===== src/rtl/ripple_carry_pkg.sv =====
// ripple_carry_pkg
//   Shared constants and types for the ripple-carry adder slice.
//   RC_DEFAULT_WIDTH : default operand/sum width of ripple_carry_adder.
//   rc_result_t      : {carry, sum} result at the default width, i.e. the
//                      natural WIDTH+1 bit value of a + b + cin.
package ripple_carry_pkg;

    localparam int unsigned RC_DEFAULT_WIDTH = 4;

    typedef struct packed {
        logic                        carry;
        logic [RC_DEFAULT_WIDTH-1:0] sum;
    } rc_result_t;

endpackage : ripple_carry_pkg


===== src/rtl/full_adder_1b.sv =====
// full_adder_1b
//   Single-bit full adder cell; purely combinational.
//   Ports:
//     a_i  : operand bit A
//     b_i  : operand bit B
//     c_i  : carry in
//     s_o  : sum bit
//     c_o  : carry out
module full_adder_1b (
    input  logic a_i,
    input  logic b_i,
    input  logic c_i,
    output logic s_o,
    output logic c_o
);

    logic p;

    always_comb begin
        p   = a_i ^ b_i;
        s_o = p ^ c_i;
        c_o = (a_i & b_i) | (c_i & p);
    end

endmodule : full_adder_1b


===== src/rtl/ripple_carry_adder.sv =====
// ripple_carry_adder
//   Parameterised WIDTH-bit ripple-carry adder with registered outputs
//   (one cycle latency, a new operand set accepted every cycle).
//   Optional feature macro: RIPPLE_CARRY_OVF_EN adds the registered signed
//   overflow flag ovf_o.
//   Ports:
//     clk_i    : clock, rising edge
//     rst_n_i  : asynchronous active-low reset
//     valid_i  : qualifies a_i, b_i, c_i this cycle
//     a_i      : operand A [WIDTH-1:0]
//     b_i      : operand B [WIDTH-1:0]
//     c_i      : carry in to bit 0
//     s_o      : registered sum [WIDTH-1:0]
//     c_o      : registered carry out of the MSB cell
//     valid_o  : one-cycle pulse when s_o/c_o hold a new result
//     ovf_o    : registered signed overflow (only with RIPPLE_CARRY_OVF_EN)
module ripple_carry_adder
    import ripple_carry_pkg::*;
#(
    parameter int unsigned WIDTH = RC_DEFAULT_WIDTH
) (
    input  logic             clk_i,
    input  logic             rst_n_i,
    input  logic             valid_i,
    input  logic [WIDTH-1:0] a_i,
    input  logic [WIDTH-1:0] b_i,
    input  logic             c_i,
    output logic [WIDTH-1:0] s_o,
    output logic             c_o,
    output logic             valid_o
`ifdef RIPPLE_CARRY_OVF_EN
    ,
    output logic             ovf_o
`endif
);

    logic [WIDTH:0]   carry;
    logic [WIDTH-1:0] sum;

    assign carry[0] = c_i;

    for (genvar k = 0; k < WIDTH; k++) begin : g_cell
        full_adder_1b u_fa (
            .a_i (a_i[k]),
            .b_i (b_i[k]),
            .c_i (carry[k]),
            .s_o (sum[k]),
            .c_o (carry[k+1])
        );
    end

    // Sum and carry only load on valid_i so idle (possibly undriven) inputs
    // never reach the outputs; valid_o follows valid_i unconditionally.
    always_ff @(posedge clk_i or negedge rst_n_i) begin
        if (!rst_n_i) begin
            s_o     <= '0;
            c_o     <= 1'b0;
            valid_o <= 1'b0;
        end else begin
            valid_o <= valid_i;
            if (valid_i) begin
                s_o <= sum;
                c_o <= carry[WIDTH];
            end
        end
    end

`ifdef RIPPLE_CARRY_OVF_EN
    // Signed overflow: carry into the MSB differs from carry out of it.
    // For WIDTH=1 the carry into the MSB is c_i itself.
    always_ff @(posedge clk_i or negedge rst_n_i) begin
        if (!rst_n_i) begin
            ovf_o <= 1'b0;
        end else if (valid_i) begin
            ovf_o <= carry[WIDTH] ^ carry[WIDTH-1];
        end
    end
`endif

endmodule : ripple_carry_adder


===== config.mk =====
export PLATFORM = ihp-sg13g2
export DESIGN_NAME = ripple_carry_adder
export DESIGN_NICKNAME = d
export VERILOG_FILES = /design/src/rtl/ripple_carry_pkg.sv /design/src/rtl/full_adder_1b.sv /design/src/rtl/ripple_carry_adder.sv
export SDC_FILE = /design/constraint.sdc
export NUM_CORES = 1
export LEC_CHECK = 0
export BUFFER_PORTS_ARGS = -buffer_cell sg13g2_buf_2
export CAP_MARGIN = 20
export CELL_PAD_IN_SITES_DETAIL_PLACEMENT = 0
export CELL_PAD_IN_SITES_GLOBAL_PLACEMENT = 1
export CORE_AREA = 24 24 87 90
export DETAILED_ROUTE_END_ITERATION = 7
export DIE_AREA = 0 0 111 114
export GPL_ROUTABILITY_DRIVEN = 0
export HOLD_SLACK_MARGIN = 0.15
export PLACE_DENSITY = 0.39
export SLEW_MARGIN = 0
export SYNTH_ARGS = -nofsm -noshare
export SYNTH_HDL_FRONTEND = slang
export SYNTH_HIERARCHICAL = 1
export SYNTH_SLANG_ARGS = --single-unit
export TNS_END_PERCENT = 30

===== constraint.sdc =====
create_clock -name clk_i -period 1.2 [get_ports clk_i]
set_input_delay 0.12 -clock clk_i [delete_from_list [all_inputs] [get_ports clk_i]]
set_output_delay 0.12 -clock clk_i [all_outputs]
set_load 0.1 [all_outputs]

==> results_tabular.tex, run 1 <==
\begin{tabular}{lr}
\hline
Metric & Value \\
\hline
\multicolumn{2}{l}{\textbf{Power and ir drop}} \\
Lkg Pwr & 187 nW \\
P per Cell Area & 794 nW/µm² \\
Sequential share of power & 0.497 \\
Switching power total & 0.220 mW \\
Worst vdd ir & 0.928 mV \\
Net switching fraction of the power & 0.339 \\
Final Power & 0.650 mW \\
Clock group share of total power & 0.140 \\
Total internal power & around 0.43 mW \\
Combinational fraction of design power & 0.362 \\
\multicolumn{2}{l}{\textbf{Timing}} \\
Final Cycle Share & 0.844 \\
Count of final setup violators & 0 \\
Pin slew with the least headroom to its limit & roughly 0.22 ns \\
Normalized max-slew margin & 0.913 \\
Clock skew & 0 ns \\
RSZ-0062 raised after global routing & no \\
Max-fanout violation count & 0 \\
Peak clock frequency supported by timing & slightly below 1 GHz \\
Final-report max-slew violation count & 0 \\
Final hold viol count & 0 \\
Clock period minus worst slack & 1.01 ns \\
\multicolumn{2}{l}{\textbf{Setup path}} \\
Critical-path cell list & buf\_2 > a21oi\_1 > nor2\_1 > a21oi\_1 > nor2\_2 > a21oi\_1 > nor2\_1 > xnor2\_1 > xnor2\_1 > mux2\_1 \\
End of the worst register-to-register path & c\_o\$\_DFFE\_PN0P\_ \\
Kind of launch point of the worst setup path & input port \\
Biggest cell delay along the critical path & around 0.11 ns \\
CP Data Arrival Time & 1.04 ns \\
Worst setup path class & input port to flip-flop \\
Startpoint of the worst register-to-register path & c\_o\$\_DFFE\_PN0P\_ \\
Endpoint kind of the worst setup timing path & flip-flop \\
Worst path slowest cell & xnor2\_1 \\
Number of cells on the worst reg-to-reg path & 1 \\
Most repeated library cell on the critical path & a21oi\_1 \\
Maximum fanout encountered on the critical timing path & 3 \\
R2r setup slk & 0.79 ns \\
Required time at the worst-slack endpoint & 1.23 ns \\
\multicolumn{2}{l}{\textbf{Placed design}} \\
Total half-perimeter wirelength after legalization and detailed placement & 1160 µm \\
Number of placed cells counting well taps & around 50 \\
Port Buffer Count & 17 \\
\multicolumn{2}{l}{\textbf{Drt}} \\
Wire per inst & between 20 and 25 µm \\
Post-detailed-routing wire length & 1330 µm \\
Via count & between 200 and 300 \\
Number of detailed-routing iterations run before antenna repair & 4 \\
Initial detailed-routing violation count & 13 \\
Routed vias/inst & 4.80 \\
Remaining routing DRC violations & 0 \\
Count of antenna-violating nets left after detailed routing & 0 \\
\multicolumn{2}{l}{\textbf{Synthesis}} \\
Sequential-to-total area share from yosys stat & 0.494 \\
FF+latch count, synth & 6 \\
Largest area contributor in the netlist & dfrbpq\_1 \\
Number of warning messages in the yosys log & 7 \\
XOR/XNOR share of the synthesized area & 0.195 \\
Share of the synthesized area in compound gates (AO/OA/AOI/OAI) & 0.0610 \\
Share of cell area taken by muxes after synthesis & 0.152 \\
Post-synth net total & 43 \\
Cell area after synthesis & a little under 600 µm² \\
Most numerous cell types in the synthesized netlist & nor2\_1 (8), xnor2\_1 (8), dfrbpq\_1 (6) \\
Largest family of logic cells by synthesized area & XOR/XNOR gates \\
Post-synth top area share & 0.494 \\
Top flip-flop cell by instance count after synthesis & dfrbpq\_1 \\
Mapped Cells & 31 \\
Synthesized-area fraction occupied by and/or/nand/nor cells & 0.0976 \\
Yosys cell types & 5 \\
Per-instance average area after synthesis & 19.2 µm² \\
Synth area leaders & dfrbpq\_1 (49\%), xnor2\_1 (20\%), mux2\_1 (15\%), nor2\_1 (9.8\%), a21oi\_1 (6.1\%) \\
\multicolumn{2}{l}{\textbf{Global route}} \\
Pin count of the biggest net entering global routing & 7 \\
Overflow left after global routing & 0 \\
Number of global-route vias before repair & approximately 310 \\
Total routing usage reported by global routing & 0.0159 \\
Global-route wire length before repair & 2030 µm \\
Antenna violations before repair & 0 \\
\multicolumn{2}{l}{\textbf{Clock tree}} \\
Clock latency reported for the late side of the worst-skew pair & between 0.1 and 0.15 ns \\
TritonCTS clock tree & built \\
Inserted Clock Buffers & 3 \\
H-tree level count & 1 \\
Clock root buffer & buf\_2 \\
Max clock buf depth & 2 \\
Number of sinks driven by the clock tree & 6 \\
Clk slew on worst S/H paths & around 0.04 ns \\
Setup Buffers After CTS & 0 \\
\multicolumn{2}{l}{\textbf{Floorplan}} \\
Area of the die & 12700 µm² \\
Count of standard-cell rows & 16 \\
Initial Util & 0.156 \\
Height of the chip & 114 µm \\
I/O Pins & 18 \\
DIE WIDTH & around 110 µm \\
Tapcells & 0 \\
Floorplan core area & 3800 µm² \\
\multicolumn{2}{l}{\textbf{Layout}} \\
Number of nets in the layout & 69 \\
Area growth from synthesis to final layout & 37.5\% \\
Fraction of layout cells with a size suffix above 1 & 0.382 \\
Number of antenna cells inserted & 0 \\
Post-route non-filler standard cell count & 55 \\
Fill cell total of the finished layout & around 290 \\
Core utilization of the finished layout & 0.215 \\
\multicolumn{2}{l}{\textbf{Outcome}} \\
Status & finished, final reports clean \\
\multicolumn{2}{l}{\textbf{Worst hold path}} \\
Path class of the lowest-slack min-delay path & input port to async pin \\
\multicolumn{2}{l}{\textbf{Flow run}} \\
Max-capacitance violation count & 0 \\
\hline
\end{tabular}
critical path: cells and delay by family:
family	cells	cell delay, ns
buffers and inverters	1	0.07
multiplexers	1	0.11
XOR/XNOR	2	0.22
AND/OR/NAND/NOR	3	0.28
AO/OA/AOI/OAI	3	0.23
through the flow:
stage / worst slack (ns) / hold slack [ns] / instance area [µm²] / TNS [ns]
after CTS: 0.142 / 0.208 / 815 / 0
after global routing: 0.0452 / 0.201 / 818 / 0
after global placement: 0.0282 / 0.285 / 771 / 0
final: 0.188 / 0.208 / 818 / 0
after detailed placement: -0.00946 / 0.281 / 771 / -0.00946
after floorplan: 0.116 / 0.152 / 595 / 0
kinds of logic (layout without fill, tap and decap cells):
kind of cell,Yosys count,in the layout
xor gates and xnor gates,8,8
and+or+nand+nor,8,8
buffers and inverters,0,24
DFF,6,6
AOI/OAI and AO/OA,4,4
muxes,5,5
worst max-delay path by stage:
stage / start / endpoint / slack [ns]
after floorplan: c_i / s_o[3]$_DFFE_PN0P_ / 0.12
after global placement: c_i / s_o[3]$_DFFE_PN0P_ / 0.03
after detailed placement: c_i / s_o[3]$_DFFE_PN0P_ / -0.009
after CTS: c_i / s_o[3]$_DFFE_PN0P_ / 0.14
after global routing: c_i / s_o[3]$_DFFE_PN0P_ / 0.05
final: c_i / s_o[3]$_DFFE_PN0P_ / 0.19
sequential cells by signal, summed over array words and instances (netlist names):
name	count
valid_o	1
c_o	1
s_o	4
cell type report:
cell class              count  area, µm²  area share
repair buffers             21        192       0.235
flip-flops and latches      6        294       0.359
multi-input cells          25        305       0.373
clock buffers               3       27.2      0.0333
timing repair:
action,in CTS,in global routing
hold buffers,1,0
gates resized for setup,0,1
setup endpoints to repair,0,2
endpoints found under the hold margin,1,0
layer usage:
metal,vias to the layer above,global-route usage,wire (µm),part of all wire
Metal1,156,-,-,-
Metal2,106,0.0359,628,0.47
Metal3,2,0.0287,698,0.52
Metal4,0,0,6,0.0045
Metal5,-,0,0,0
power by group through the flow:
stage                     logic (mW)  clock network [mW]  registers [mW]
after CTS                      0.239              0.0928           0.324
after global routing           0.249               0.105           0.327
after floorplan               0.0486                   0           0.451
after global placement         0.236                   0           0.327
after detailed placement       0.237                   0           0.327
final                          0.236              0.0911           0.323
layout by cell type, fill, tap and decap left out:
cell,n
xnor2_1,8
dlygate4sd3_1,1
nor2_2,1
dfrbpq_1,6
buf_2,20
nor2_1,7
a21oi_1,4
buf_1,3
mux2_1,5
No activity file was read; power rests on OpenSTA's default activity.
==> run 2, diff against run 1 <==
Settings changed: PLACE_DENSITY 0.39 to 0.4.
Clock period 1.2 ns to 0.9 ns, I/O delays scaled along.
==> run 2 against run 1 <==
Cell count grew 7.3%. Via count grew 8.0%. Count of clock-buffer cells in the layout is the same. Clock skew is the same. Sequential cell count is the same. Critical path type unchanged. Critical endpoint unchanged.
==> results_tabular.tex, run 2 (synthesis results as in run 1) <==
\begin{tabular}{lr}
\hline
Metric & Value \\
\hline
\multicolumn{2}{l}{\textbf{Drt}} \\
Wire per inst & 23.2 µm (-4.4\%) \\
Post-detailed-routing wire length & 1370 µm (+2.6\%) \\
Via count & 285 (+8.0\%) \\
Count of antenna-violating nets left after detailed routing & 0 (unchanged) \\
Number of detailed-routing iterations run before antenna repair & 4 (unchanged) \\
Routed vias/inst & 4.83 (+0.64\%) \\
Initial detailed-routing violation count & 18 (+5) \\
Remaining routing DRC violations & 0 (unchanged) \\
\multicolumn{2}{l}{\textbf{Setup path}} \\
Kind of launch point of the worst setup path & input port \\
Biggest cell delay along the critical path & 0.10 ns (about the same) \\
Worst path slowest cell & xnor2\_1 \\
Endpoint kind of the worst setup timing path & flip-flop \\
Maximum fanout encountered on the critical timing path & 3 (unchanged) \\
CP Data Arrival Time & 0.88 ns (-0.16 ns) \\
Critical-path cell list & buf\_16 > a21oi\_2 > nor2\_2 > a21oi\_2 > nor2\_2 > a21oi\_2 > nor2\_2 > xnor2\_1 > xnor2\_1 > mux2\_1 \\
Worst setup path class & input port to flip-flop \\
Required time at the worst-slack endpoint & 0.93 ns (-0.30 ns) \\
\multicolumn{2}{l}{\textbf{Timing}} \\
Count of final setup violators & 0 (unchanged) \\
Pin slew with the least headroom to its limit & 0.217 ns (-0.0000896 ns) \\
Max-fanout violation count & 0 (unchanged) \\
Clock period minus worst slack & 0.856 ns \\
Normalized max-slew margin & 0.913 (about the same) \\
Peak clock frequency supported by timing & 1.17 GHz \\
Final hold viol count & 0 (unchanged) \\
RSZ-0062 raised after global routing & yes \\
Clock skew & 0 ns (unchanged) \\
Final-report max-slew violation count & 0 (unchanged) \\
Final Cycle Share & 0.951 \\
\multicolumn{2}{l}{\textbf{Layout}} \\
Number of nets in the layout & 73 (+5.8\%) \\
Number of antenna cells inserted & 0 (unchanged) \\
Largest registers & s\_o x4, c\_o x1, valid\_o x1 \\
Post-route non-filler standard cell count & 59 (+7.3\%) \\
Core utilization of the finished layout & 0.245 (+0.0301) \\
Number of flip-flops under the largest register name & 4 (unchanged) \\
Fill cell total of the finished layout & 279 (-2.8\%) \\
Register with the most flip-flops & s\_o \\
Leading cell type in the layout, fill and taps excluded & buf\_2 \\
Commonest cells after routing, fill and taps aside & buf\_2 (19), xnor2\_1 (8), dfrbpq\_1 (6), buf\_1 (6), mux2\_1 (5) \\
Area growth from synthesis to final layout & 56.7\% \\
Fraction of layout cells with a size suffix above 1 & 0.492 (+0.110) \\
\multicolumn{2}{l}{\textbf{Placed design}} \\
Total half-perimeter wirelength after legalization and detailed placement & 1130 µm (-2.5\%) \\
Port Buffer Count & 17 (unchanged) \\
Number of placed cells counting well taps & 54 (+5.9\%) \\
\multicolumn{2}{l}{\textbf{Outcome}} \\
Status & finished, final reports clean \\
\multicolumn{2}{l}{\textbf{Power and ir drop}} \\
Switching power total & 0.300 mW (+36\%) \\
Combinational fraction of design power & 0.378 (+0.016) \\
Worst vdd ir & 2.10 mV (+130\%) \\
Clock group share of total power & 0.137 (-0.003) \\
Lkg Pwr & 183 nW (-2.4\%) \\
P per Cell Area & 954 nW/µm² (+20\%) \\
Total internal power & 0.589 mW (+37\%) \\
Sequential share of power & 0.485 (-0.012) \\
Net switching fraction of the power & 0.337 (-0.00175) \\
\multicolumn{2}{l}{\textbf{Worst hold path}} \\
Path class of the lowest-slack min-delay path & input port to async pin \\
\multicolumn{2}{l}{\textbf{Clock tree}} \\
Clock latency reported for the late side of the worst-skew pair & 0.14 ns (about the same) \\
Max clock buf depth & 2 (unchanged) \\
Clk slew on worst S/H paths & 0.04 ns (about the same) \\
Clock root buffer & buf\_2 \\
Number of sinks driven by the clock tree & 6 (unchanged) \\
H-tree level count & 1 (unchanged) \\
Inserted Clock Buffers & 3 (unchanged) \\
TritonCTS clock tree & built \\
\multicolumn{2}{l}{\textbf{Global route}} \\
Total routing usage reported by global routing & 0.0159 (-0.0000822) \\
Number of global-route vias before repair & 318 (+1.6\%) \\
Antenna violations before repair & 0 (unchanged) \\
Overflow left after global routing & 0 (unchanged) \\
Global-route wire length before repair & 2010 µm (-1.1\%) \\
Pin count of the biggest net entering global routing & 7 (unchanged) \\
\multicolumn{2}{l}{\textbf{Floorplan}} \\
Area of the die & 12700 µm² (unchanged) \\
Floorplan core area & 3800 µm² (unchanged) \\
Height of the chip & 114 µm (unchanged) \\
DIE WIDTH & 111 µm (unchanged) \\
I/O Pins & 18 (unchanged) \\
Tapcells & 0 (unchanged) \\
Count of standard-cell rows & 16 (unchanged) \\
Initial Util & 0.156 (unchanged) \\
\multicolumn{2}{l}{\textbf{Flow run}} \\
Max-capacitance violation count & 0 (unchanged) \\
\hline
\end{tabular}
-- run 2: final timing paths --
check	cells past startpoint	end	slack, ns	from
max in group asynchronous	1	s_o[1]$_DFFE_PN0P_	0.70	rst_n_i
max	10	s_o[3]$_DFFE_PN0P_	0.04	b_i[0]
max reg2reg	1	s_o[2]$_DFFE_PN0P_	0.50	s_o[2]$_DFFE_PN0P_
min in group clk_i	4	c_o$_DFFE_PN0P_	0.22	a_i[3]
min reg2reg	1	s_o[3]$_DFFE_PN0P_	0.32	s_o[3]$_DFFE_PN0P_
min	1	c_o$_DFFE_PN0P_	0.17	rst_n_i
-- run 2: timing repair --
item | in CTS | in global routing
hold buffers | 1 | 0
hold endpoints to repair | 1 | 0
pin swaps | 2 | 8
setup endpoints to repair | 2 | 2
resized for setup | 0 | 6
setup buffers | 0 | 1
-- run 2: per-layer routing --
| metal | routed length [µm] | share of wire | vias up | global-route usage |
|---|---|---|---|---|
| Metal1 | - | - | 166 | - |
| Metal2 | 627 | 0.46 | 115 | 0.0336 |
| Metal3 | 728 | 0.53 | 4 | 0.0301 |
| Metal4 | 10 | 0.0073 | 0 | 0 |
| Metal5 | 0 | 0 | - | 0 |
-- run 2: critical path, delay by kind of cell --
family,cells,cell delay [ns]
multiplexers,1,0.10
XOR/XNOR,2,0.20
buffers and inverters,1,0.05
AND/OR/NAND/NOR,3,0.25
AO/OA/AOI/OAI,3,0.19
-- run 2: cell type report --
type / instances / area (µm²) / area share
clock buffer: 3 / 27.2 / 0.0292
sequential: 6 / 294 / 0.315
multi-input combinational: 25 / 337 / 0.362
timing repair buffer: 25 / 274 / 0.294
-- run 2: power groups by stage --
stage | sequential (mW) | clock, mW | combinational [mW]
floorplan | 0.602 | 0 | 0.0703
global placement | 0.437 | 0 | 0.323
detailed placement | 0.436 | 0 | 0.323
CTS | 0.433 | 0.126 | 0.326
global route | 0.437 | 0.140 | 0.356
finish | 0.431 | 0.122 | 0.336
-- run 2: stage by stage --
step / worst slack, ns / instance area (µm²) / hold slack, ns / setup TNS (ns) / power, mW
2_1_floorplan: -0.0455 / 622 / 0.122 / -0.0455 / 0.672
3_3_place_gp: -0.162 / 820 / 0.253 / -0.332 / 0.761
3_5_place_dp: -0.159 / 820 / 0.247 / -0.338 / 0.760
4_1_cts: 0.00384 / 864 / 0.176 / 0 / 0.885
5_1_grt: -0.0252 / 933 / 0.164 / -0.0480 / 0.933
6_report: 0.0444 / 933 / 0.175 / 0 / 0.889
==> run 3, diff against run 2 <==
Settings changed: GPL_TIMING_DRIVEN set to 0.
==> run 3 against run 2 <==
Sequential cell count is the same. Hold slack gained 0.0035 ns. Worst setup slack lost 0.029 ns. Critical path depth is the same. Routed wire length shrank 2.3%. Largest power group unchanged. Non-clock buffer count shrank 6.
==> results_tabular.tex, run 3 (synthesis results as in run 1) <==
\begin{tabular}{lr}
\hline
Metric & Value \\
\hline
\multicolumn{2}{l}{\textbf{Outcome}} \\
Status & finished, final reports clean \\
\multicolumn{2}{l}{\textbf{Setup path}} \\
CP Data Arrival Time & 0.91 ns (+0.03 ns) \\
Endpoint kind of the worst setup timing path & flip-flop \\
Required time at the worst-slack endpoint & 0.93 ns (about the same) \\
Maximum fanout encountered on the critical timing path & 3 (unchanged) \\
Worst setup path class & input port to flip-flop \\
Kind of launch point of the worst setup path & input port \\
\multicolumn{2}{l}{\textbf{Floorplan}} \\
Initial Util & 0.156 (unchanged) \\
DIE WIDTH & 111 µm (unchanged) \\
Floorplan core area & 3800 µm² (unchanged) \\
I/O Pins & 18 (unchanged) \\
Area of the die & 12700 µm² (unchanged) \\
Tapcells & 0 (unchanged) \\
Height of the chip & 114 µm (unchanged) \\
Count of standard-cell rows & 16 (unchanged) \\
\multicolumn{2}{l}{\textbf{Drt}} \\
Initial detailed-routing violation count & 16 (-2) \\
Post-detailed-routing wire length & 1340 µm (-2.3\%) \\
Number of detailed-routing iterations run before antenna repair & 3 (-1) \\
Via count & 262 (-8.1\%) \\
Remaining routing DRC violations & 0 (unchanged) \\
Routed vias/inst & 4.94 (+2.3\%) \\
Count of antenna-violating nets left after detailed routing & 0 (unchanged) \\
Wire per inst & 25.2 µm (+8.8\%) \\
\multicolumn{2}{l}{\textbf{Layout}} \\
Area growth from synthesis to final layout & 48.2\% \\
Leading cell type in the layout, fill and taps excluded & buf\_2 \\
Number of nets in the layout & 67 (-8.2\%) \\
Number of flip-flops under the largest register name & 4 (unchanged) \\
Number of antenna cells inserted & 0 (unchanged) \\
Core utilization of the finished layout & 0.232 (-0.0134) \\
Largest registers & s\_o x4, c\_o x1, valid\_o x1 \\
Register with the most flip-flops & s\_o \\
Commonest cells after routing, fill and taps aside & buf\_2 (18), xnor2\_1 (8), dfrbpq\_1 (6) \\
Fraction of layout cells with a size suffix above 1 & 0.509 (+0.0179) \\
\multicolumn{2}{l}{\textbf{Clock tree}} \\
TritonCTS clock tree & built \\
Clock latency reported for the late side of the worst-skew pair & 0.14 ns (about the same) \\
Clk slew on worst S/H paths & 0.04 ns (about the same) \\
Inserted Clock Buffers & 3 (unchanged) \\
Number of sinks driven by the clock tree & 6 (unchanged) \\
Max clock buf depth & 2 (unchanged) \\
H-tree level count & 1 (unchanged) \\
Clock root buffer & buf\_2 \\
\multicolumn{2}{l}{\textbf{Timing}} \\
Peak clock frequency supported by timing & 1.13 GHz (-3.3\%) \\
Minimum hold slack & 0.178 ns (+0.00348 ns) \\
Clock skew & 0 ns (unchanged) \\
Final Cycle Share & 0.983 (+0.0324) \\
RSZ-0062 raised after global routing & yes \\
Max-fanout violation count & 0 (unchanged) \\
Count of final setup violators & 0 (unchanged) \\
Final-report max-slew violation count & 0 (unchanged) \\
Clock period minus worst slack & 0.885 ns (+0.0291 ns) \\
Normalized max-slew margin & 0.913 (about the same) \\
Pin slew with the least headroom to its limit & 0.219 ns (+0.00157 ns) \\
Final hold viol count & 0 (unchanged) \\
\multicolumn{2}{l}{\textbf{Global route}} \\
Global-route wire length before repair & 2000 µm (-0.35\%) \\
Total routing usage reported by global routing & 0.0159 (+0.0000822) \\
Overflow left after global routing & 0 (unchanged) \\
Pin count of the biggest net entering global routing & 7 (unchanged) \\
Antenna violations before repair & 0 (unchanged) \\
Number of global-route vias before repair & 314 (-1.3\%) \\
\multicolumn{2}{l}{\textbf{Power and ir drop}} \\
Lkg Pwr & 186 nW (+1.7\%) \\
P per Cell Area & 1000 nW/µm² (+4.8\%) \\
Worst vdd ir & 3.26 mV (+55\%) \\
\multicolumn{2}{l}{\textbf{Flow run}} \\
Max-capacitance violation count & 0 (unchanged) \\
\multicolumn{2}{l}{\textbf{Worst hold path}} \\
Path class of the lowest-slack min-delay path & input port to async pin \\
\multicolumn{2}{l}{\textbf{Placed design}} \\
Port Buffer Count & 17 (unchanged) \\
\hline
\end{tabular}
## run 3: changes by cell type in the layout (fill, tap and decap cells not counted)
cell,before,now
buf_1,6,1
a21oi_1,0,1
a21oi_2,4,3
buf_2,19,18
## run 3: routing by layer
| metal | routed length [µm] | track usage | vias to the layer above | part of all wire |
|---|---|---|---|---|
| Metal1 | - | - | 152 | - |
| Metal2 | 604 | 0.0324 | 110 | 0.45 |
| Metal3 | 731 | 0.0313 | 0 | 0.55 |
| Metal4 | 0 | 0 | 0 | 0 |
| Metal5 | 0 | 0 | - | 0 |
## run 3: final cells by class
| type | count | area, µm² |
|---|---|---|
| sequential | 6 | 294 |
| clock buffer | 3 | 27.2 |
| multi-input combinational | 25 | 332 |
| timing repair buffer | 19 | 229 |
| fill | 279 | 2920 |
## run 3: where the power goes
part | internal (mW) | switching (mW)
logic | 0.101 | 0.228
clock network | 0.0653 | 0.0568
registers | 0.417 | 0.0140
## run 3: timing repair
action,4_1_cts,5_1_grt
hold buffers,1,0
cloned,0,0
resized for setup,2,2
pin swaps,8,0
hold endpoints to repair,1,0
setup buffers,1,0
endpoints found under the setup margin,1,2
## run 3: per-stage QoR
step                      std cells  instance area [µm²]  setup TNS (ns)  setup slack, ns  power (mW)
after floorplan                  31                  622         -0.0455          -0.0455       0.672
after global placement           48                  777          -0.353           -0.199       0.754
after detailed placement         48                  777          -0.371           -0.206       0.754
after CTS                        53                  856               0          0.00522       0.886
after global routing             53                  882         -0.0804          -0.0804       0.921
final                            53                  882               0           0.0152       0.881
## run 3: critical path: stages
cell,delay [ns]
buf_16,0.05
a21oi_2,0.05
nor2_2,0.09
a21oi_2,0.08
nor2_2,0.08
a21oi_2,0.07
nor2_2,0.08
xnor2_1,0.11
xnor2_1,0.10
mux2_1,0.10
## run 3: final timing paths
path                               startpoint                 end  slack (ns)  depth (start not counted)
max                                    b_i[0]  s_o[3]$_DFFE_PN0P_        0.02                         10
min                                   rst_n_i     c_o$_DFFE_PN0P_        0.18                          1
max reg2reg                s_o[2]$_DFFE_PN0P_  s_o[2]$_DFFE_PN0P_        0.50                          1
min reg2reg                s_o[3]$_DFFE_PN0P_  s_o[3]$_DFFE_PN0P_        0.32                          1
max in group asynchronous             rst_n_i  s_o[0]$_DFFE_PN0P_        0.70                          1
min in group clk_i                     a_i[3]  s_o[3]$_DFFE_PN0P_        0.22                          3
